File: src/rtl/motor_pwm_driver_pkg.sv
// Shared drive codes and channel state encoding for the
// dual H-bridge PWM driver.
package motor_pwm_driver_pkg;

  localparam logic [1:0] DRV_OFF  = 2'd0;
  localparam logic [1:0] DRV_FWD  = 2'd1;
  localparam logic [1:0] DRV_FAST = 2'd2;
  localparam logic [1:0] DRV_REV  = 2'd3;

  typedef enum logic [1:0] {
    ST_STOP,
    ST_FWD,
    ST_REV,
    ST_DEAD
  } ch_state_t;

  // Running direction implied by a non-off code.
  function automatic ch_state_t dir_of(input logic [1:0] code);
    return (code == DRV_REV) ? ST_REV : ST_FWD;
  endfunction

endpackage

File: src/rtl/motor_pwm_channel.sv
// One H-bridge channel: code register, direction FSM with
// reversal dead time, duty ramp and registered EN/IN pins.
module motor_pwm_channel
  import motor_pwm_driver_pkg::*;
#(
  parameter int PERIOD    = 2000,
  parameter int CNT_W     = 11,
  parameter int DUTY_1    = 1200,
  parameter int DUTY_2    = 1800,
  parameter int DUTY_REV  = 1200,
  parameter int DEAD      = 50000,
  parameter int RAMP_STEP = 20
) (
  input  logic             clk,
  input  logic             rst,
  input  logic [CNT_W-1:0] cnt,
  input  logic             period_end,
  input  logic [1:0]       drive,
  output logic             en,
  output logic             in1,
  output logic             in2
);

  localparam int DEAD_W = (DEAD > 1) ? $clog2(DEAD) : 1;
  localparam logic [DEAD_W-1:0] DEAD_LOAD = DEAD_W'(DEAD - 1);
  localparam logic [CNT_W:0] STEP = (CNT_W + 1)'(RAMP_STEP);

  logic [1:0]        code_q;
  ch_state_t         state;
  ch_state_t         st_n;
  logic [CNT_W-1:0]  duty;
  logic [CNT_W-1:0]  duty_n;
  logic [CNT_W-1:0]  target;
  logic [CNT_W-1:0]  ramped;
  logic [CNT_W-1:0]  gap;
  logic [CNT_W-1:0]  cnt_n;
  logic [CNT_W:0]    up;
  logic [DEAD_W-1:0] dead_cnt;
  logic [DEAD_W-1:0] dead_n;
  logic              run_n;

  always_comb begin
    target = '0;
    unique case (1'b1)
      (code_q == DRV_FWD):  target = CNT_W'(DUTY_1);
      (code_q == DRV_FAST): target = CNT_W'(DUTY_2);
      (code_q == DRV_REV):  target = CNT_W'(DUTY_REV);
      default:              target = '0;
    endcase
  end

  // Move toward target by at most one step, never overshooting.
  always_comb begin
    up     = {1'b0, duty} + STEP;
    gap    = duty - target;
    ramped = duty;
    if (duty < target) begin
      ramped = (up > {1'b0, target}) ? target : up[CNT_W-1:0];
    end else if (duty > target) begin
      ramped = ({1'b0, gap} > STEP) ? duty - STEP[CNT_W-1:0] : target;
    end
  end

  always_comb begin
    st_n   = state;
    duty_n = duty;
    dead_n = dead_cnt;
    unique case (state)
      ST_STOP: begin
        duty_n = '0;
        if (code_q != DRV_OFF) st_n = dir_of(code_q);
      end
      ST_FWD, ST_REV: begin
        if (code_q == DRV_OFF) begin
          st_n   = ST_STOP;
          duty_n = '0;
        end else if (dir_of(code_q) != state) begin
          st_n   = ST_DEAD;
          dead_n = DEAD_LOAD;
          duty_n = '0;
        end else if (period_end) begin
          duty_n = ramped;
        end
      end
      ST_DEAD: begin
        duty_n = '0;
        if (code_q == DRV_OFF) begin
          st_n = ST_STOP;
        end else if (dead_cnt == '0) begin
          st_n = dir_of(code_q);
        end else begin
          dead_n = dead_cnt - 1'b1;
        end
      end
      default: st_n = ST_STOP;
    endcase
  end

  // Pins are evaluated against the counter value they will be seen with.
  assign cnt_n = period_end ? '0 : cnt + 1'b1;
  assign run_n = (st_n == ST_FWD) || (st_n == ST_REV);

  always_ff @(posedge clk or posedge rst) begin
    if (rst) begin
      code_q   <= DRV_OFF;
      state    <= ST_STOP;
      duty     <= '0;
      dead_cnt <= '0;
      en       <= 1'b0;
      in1      <= 1'b0;
      in2      <= 1'b0;
    end else begin
      code_q   <= drive;
      state    <= st_n;
      duty     <= duty_n;
      dead_cnt <= dead_n;
      en       <= run_n && (cnt_n < duty_n);
      in1      <= (st_n == ST_FWD);
      in2      <= (st_n == ST_REV);
    end
  end

endmodule

File: src/rtl/motor_pwm_driver.sv
// Dual-channel H-bridge PWM driver: shared period counter
// feeding two independent channels.
module motor_pwm_driver
  import motor_pwm_driver_pkg::*;
#(
  parameter int PERIOD    = 2000,
  parameter int CNT_W     = 11,
  parameter int DUTY_1    = 1200,
  parameter int DUTY_2    = 1800,
  parameter int DUTY_REV  = 1200,
  parameter int DEAD      = 50000,
  parameter int RAMP_STEP = 20
) (
  input  logic       CLK,
  input  logic       RST,
  input  logic [1:0] DriveA,
  input  logic [1:0] DriveB,
  output logic       ENA,
  output logic       IN1A,
  output logic       IN2A,
  output logic       ENB,
  output logic       IN1B,
  output logic       IN2B
);

  logic [CNT_W-1:0] cnt;
  logic             period_end;

  assign period_end = (cnt == CNT_W'(PERIOD - 1));

  always_ff @(posedge CLK or posedge RST) begin
    if (RST) begin
      cnt <= '0;
    end else begin
      cnt <= period_end ? '0 : cnt + 1'b1;
    end
  end

  motor_pwm_channel #(
    .PERIOD(PERIOD), .CNT_W(CNT_W),
    .DUTY_1(DUTY_1), .DUTY_2(DUTY_2),
    .DUTY_REV(DUTY_REV), .DEAD(DEAD),
    .RAMP_STEP(RAMP_STEP)
  ) u_ch_a (
    .clk(CLK), .rst(RST),
    .cnt(cnt), .period_end(period_end),
    .drive(DriveA),
    .en(ENA), .in1(IN1A), .in2(IN2A)
  );

  motor_pwm_channel #(
    .PERIOD(PERIOD), .CNT_W(CNT_W),
    .DUTY_1(DUTY_1), .DUTY_2(DUTY_2),
    .DUTY_REV(DUTY_REV), .DEAD(DEAD),
    .RAMP_STEP(RAMP_STEP)
  ) u_ch_b (
    .clk(CLK), .rst(RST),
    .cnt(cnt), .period_end(period_end),
    .drive(DriveB),
    .en(ENB), .in1(IN1B), .in2(IN2B)
  );

endmodule

File: config.mk
export PLATFORM = ihp-sg13g2
export DESIGN_NAME = motor_pwm_driver
export DESIGN_NICKNAME = d
export VERILOG_FILES = /design/src/rtl/motor_pwm_driver_pkg.sv /design/src/rtl/motor_pwm_channel.sv /design/src/rtl/motor_pwm_driver.sv
export SDC_FILE = /design/constraint.sdc
export NUM_CORES = 1
export LEC_CHECK = 0
export ABC_AREA = 1
export ABC_CLOCK_PERIOD_IN_PS = 2000
export BUFFER_PORTS_ARGS = -buffer_cell sg13g2_buf_2
export CORE_MARGIN = 25
export CORE_UTILIZATION = 50
export CTS_CLUSTER_SIZE = 7
export DETAILED_ROUTE_END_ITERATION = 8
export GPL_ROUTABILITY_DRIVEN = 0
export MAX_ROUTING_LAYER = Metal4
export PLACE_DENSITY = 0.72
export SYNTH_ARGS = -nofsm -noshare
export SYNTH_HDL_FRONTEND = slang
export SYNTH_SLANG_ARGS = --single-unit
File: constraint.sdc
create_clock -name CLK -period 2 [get_ports CLK]
set_clock_uncertainty 0.05 [all_clocks]
set_input_delay 0.4 -clock CLK [delete_from_list [all_inputs] [get_ports CLK]]
set_output_delay 0.4 -clock CLK [all_outputs]
set_load 0.01 [all_outputs]
==> impl_metrics.csv <==
group,metric,value,unit
run_status,status,"finished, violations left",
run_status,violations,"fanout limit, setup timing",
placement,hpwl,15.6,mm
routing,drt_iter0_markers,683,
global_routing,grt_pass1_vias,6684,
layout,area_growth,38.7,%
logic_synthesis,ys_warn_count,1,
power_and_ir_drop,p_leak,0.468,µW
clocking,root_buffer,"buf_8",
layout,nFillCells,893,
logic_synthesis,netlist_area,0.0101,mm²
timing,finalSetupViolations,42,
routing,dr_wl_metal3,9.58,mm
layout,fin_nets,1208,
clocking,htreeDepth,4,
timing,finalCritPeriodShare,114,%
clocking,cts_tree,"built",
floorplan,ios,12,
layout,drive_gt1_share,19.2,%
routing,via_per_inst,5.89,
critical_path,cpMaxStageDelayCell,"dfrbpq_2",
layout,final_cell_mix,"buf_1 (335), nand2_1 (115), inv_1 (109)",
timing,fmax,0.440,GHz
timing,drv_slew,0,
logic_synthesis,synth_comb_area_leader,"simple AND/OR/NAND/NOR gates",
critical_path,critPathKind,"reg2reg",
timing,max_slew.worst_pin.slew,0.254,ns
placement,place_area,0.0115,mm²
critical_path,arrival,2.38,ns
floorplan,initial_core_util,51.1,%
global_routing,metal4_usage,1.53,%
logic_synthesis,yosysSeqAreaShare,38.2,%
layout,stdcell_area,0.0140,mm²
logic_synthesis,synthMuxAreaShare,0.179,%
floorplan,num_rows,37,
floorplan,die_area,0.0370,mm²
global_routing,grt_usage,13.0,%
global_routing,grt-busiest-layer,"Metal2",
global_routing,grt_pass1_wl,40.8,mm
critical_path,cp.required,2.11,ns
global_routing,grt_max_degree,17,
layout,fin_util,70.9,%
power_and_ir_drop,vdd_drop_max,9.33,mV
timing,fanout_violations,1,
timing,relSlewSlack,89.9,%
logic_synthesis,synth.distinct_cells,33,
routing,wirelength,25.6,mm
logic_synthesis,synth_seq_cells,79,
flow_run,maxCapViolCount,0,
routing,route.detailed.drc,0,
timing,final.setup.tns,-8.44,ns
routing,route.metal4.wl,2.61,mm
clocking,clkSlewWorstSetupHoldPaths,0.03,ns
clocking,clockBufferDepth,2,
logic_synthesis,synthSimpleGateAreaFrac,31.9,%
timing,period_minus_slack,2.27,ns
timing,post-route-worst-setup-slack,-0.273,ns
logic_synthesis,syn_area_per_cell,12.5,µm²
floorplan,fp.dieW,192,µm
logic_synthesis,synth_compound_area_share,15.3,%
clocking,insertion_delay,0.30,ns
critical_path,start_kind,"flip-flop",
global_routing,antenna_found_initial,0,
critical_path,crit_top_cell,"inv_2",
clocking,cts_made_buffers,17,
logic_synthesis,syn_inst,812,
timing,rsz0062_at_grt,"yes",
clocking,cts.sinks,79,
global_routing,globalRouteOverflowTotal,0,
timing,hold_viol,0,
worst_hold_path,hold_class,"in2reg",
floorplan,taps,0,
layout,antenna_cells,0,
layout,final_common_cell,"buf_1",
logic_synthesis,synth_xor_area_share,4.30,%
global_routing,grt_use_metal2,25.3,%
logic_synthesis,synth_ff_type,"dfrbpq_1",
placement,port-buffer-count,11,
routing,routedWlPerCell,21.3,µm
floorplan,die_h,192,µm
critical_path,end_kind,"flip-flop",
power_and_ir_drop,powerDensity,341,mW/mm²
routing,dr.pass1.iters,5,
routing,ant_nets,0,
critical_path,cp_max_fo,7,
floorplan,coreArea,0.0198,mm²
power_and_ir_drop,total_power,4790,µW
global_routing,metal3_usage,12.3,%
routing,drt-metal2-wl,13.4,mm
routing,via_count,7077,
timing,holdWs,0.133,ns
logic_synthesis,syn_nets,818,
critical_path,max_stage_delay,0.18,ns
cell usage after synthesis, types with 15 or more instances:
cell | instances | area, µm²
o21ai_1 | 81 | 735
dfrbpq_1 | 79 | 3870
inv_2 | 16 | 116
nor2_1 | 101 | 733
nor2b_1 | 15 | 136
inv_1 | 122 | 664
nand2_1 | 141 | 1020
a21oi_1 | 55 | 499
nand3_1 | 35 | 318
xnor2_1 | 27 | 392
nand2_2 | 20 | 218
nor2_2 | 20 | 218
metal layers:
metal,share of wire (%),vias to the layer above
Metal1,-,3428
Metal2,52,3213
Metal3,37,436
Metal4,10,0
Metal5,0,-
power breakdown:
part,switching (µW),internal (µW)
registers,67.1,2300
logic,397,283
clock network,549,1200
flip-flops by register name, indices dropped and copies added, names as in the netlist:
signal / count
cnt: 11
u_ch_a.code_q: 2
u_ch_a.dead_cnt: 16
u_ch_a.duty: 11
u_ch_a.en: 1
u_ch_a.in1: 1
u_ch_a.in2: 1
u_ch_a.state: 2
u_ch_b.code_q: 2
u_ch_b.dead_cnt: 16
u_ch_b.duty: 11
u_ch_b.en: 1
u_ch_b.in1: 1
u_ch_b.in2: 1
u_ch_b.state: 2
metrics by stage:
| stage | instances | setup WS [ns] |
|---|---|---|
| after floorplan | 812 | 0.0127 |
| after global placement | 995 | -0.135 |
| after detailed placement | 995 | -0.178 |
| after CTS | 1173 | -0.0606 |
| after global routing | 1201 | -0.466 |
| final | 1201 | -0.273 |
worst max-delay path, delay by kind of cell (launching register included):
| family | cells | cell delay (ns) |
|---|---|---|
| AOI/OAI and AO/OA | 1 | 0.11 |
| buffers and inverters | 13 | 0.60 |
| DFF | 1 | 0.18 |
| and+or+nand+nor | 16 | 1.18 |
final timing paths:
check / startpoint / endpoint / slack [ns] / depth (start not counted)
worst max-delay path: u_ch_b.dead_cnt[1]$_DFFE_PP0P_ / u_ch_b.dead_cnt[7]$_DFFE_PP0P_ / -0.27 / 30
worst min-delay path: DriveA[1] / u_ch_a.code_q[1]$_DFF_PP0_ / 0.13 / 1
worst max register to register: u_ch_b.dead_cnt[1]$_DFFE_PP0P_ / u_ch_b.dead_cnt[7]$_DFFE_PP0P_ / -0.27 / 30
worst min register to register: cnt[0]$_DFF_PP0_ / cnt[0]$_DFF_PP0_ / 0.25 / 1
max in group asynchronous: RST / u_ch_a.in1$_DFF_PP0_ / 1.02 / 4
min in group asynchronous: RST / u_ch_b.en$_DFF_PP0_ / 0.42 / 3
logic make-up after synthesis:
logic type | count (synthesis)
muxes | 1
xor gates and xnor gates | 30
and+or+nand+nor | 386
DFF | 79
buffers and inverters | 154
AOI/OAI and AO/OA | 162
what timing repair did:
item                       CTS  global route
pin swaps                   37            70
hold endpoints to repair     0             0
setup buffers              161            50
setup endpoints to repair   32            45
hold buffers                 0             0
resized for setup           59            60
final cells by class:
| class | count | area (µm²) | area share [%] |
|---|---|---|---|
| clock buffers | 17 | 749 | 5.34 |
| repair buffers | 386 | 3040 | 21.6 |
| flip-flops and latches | 79 | 3900 | 27.7 |
| inverters | 139 | 827 | 5.89 |
| clock inverters | 1 | 5.44 | 0.0388 |
| multi-input cells | 579 | 5530 | 39.4 |
(Power assumes the default switching activity.)
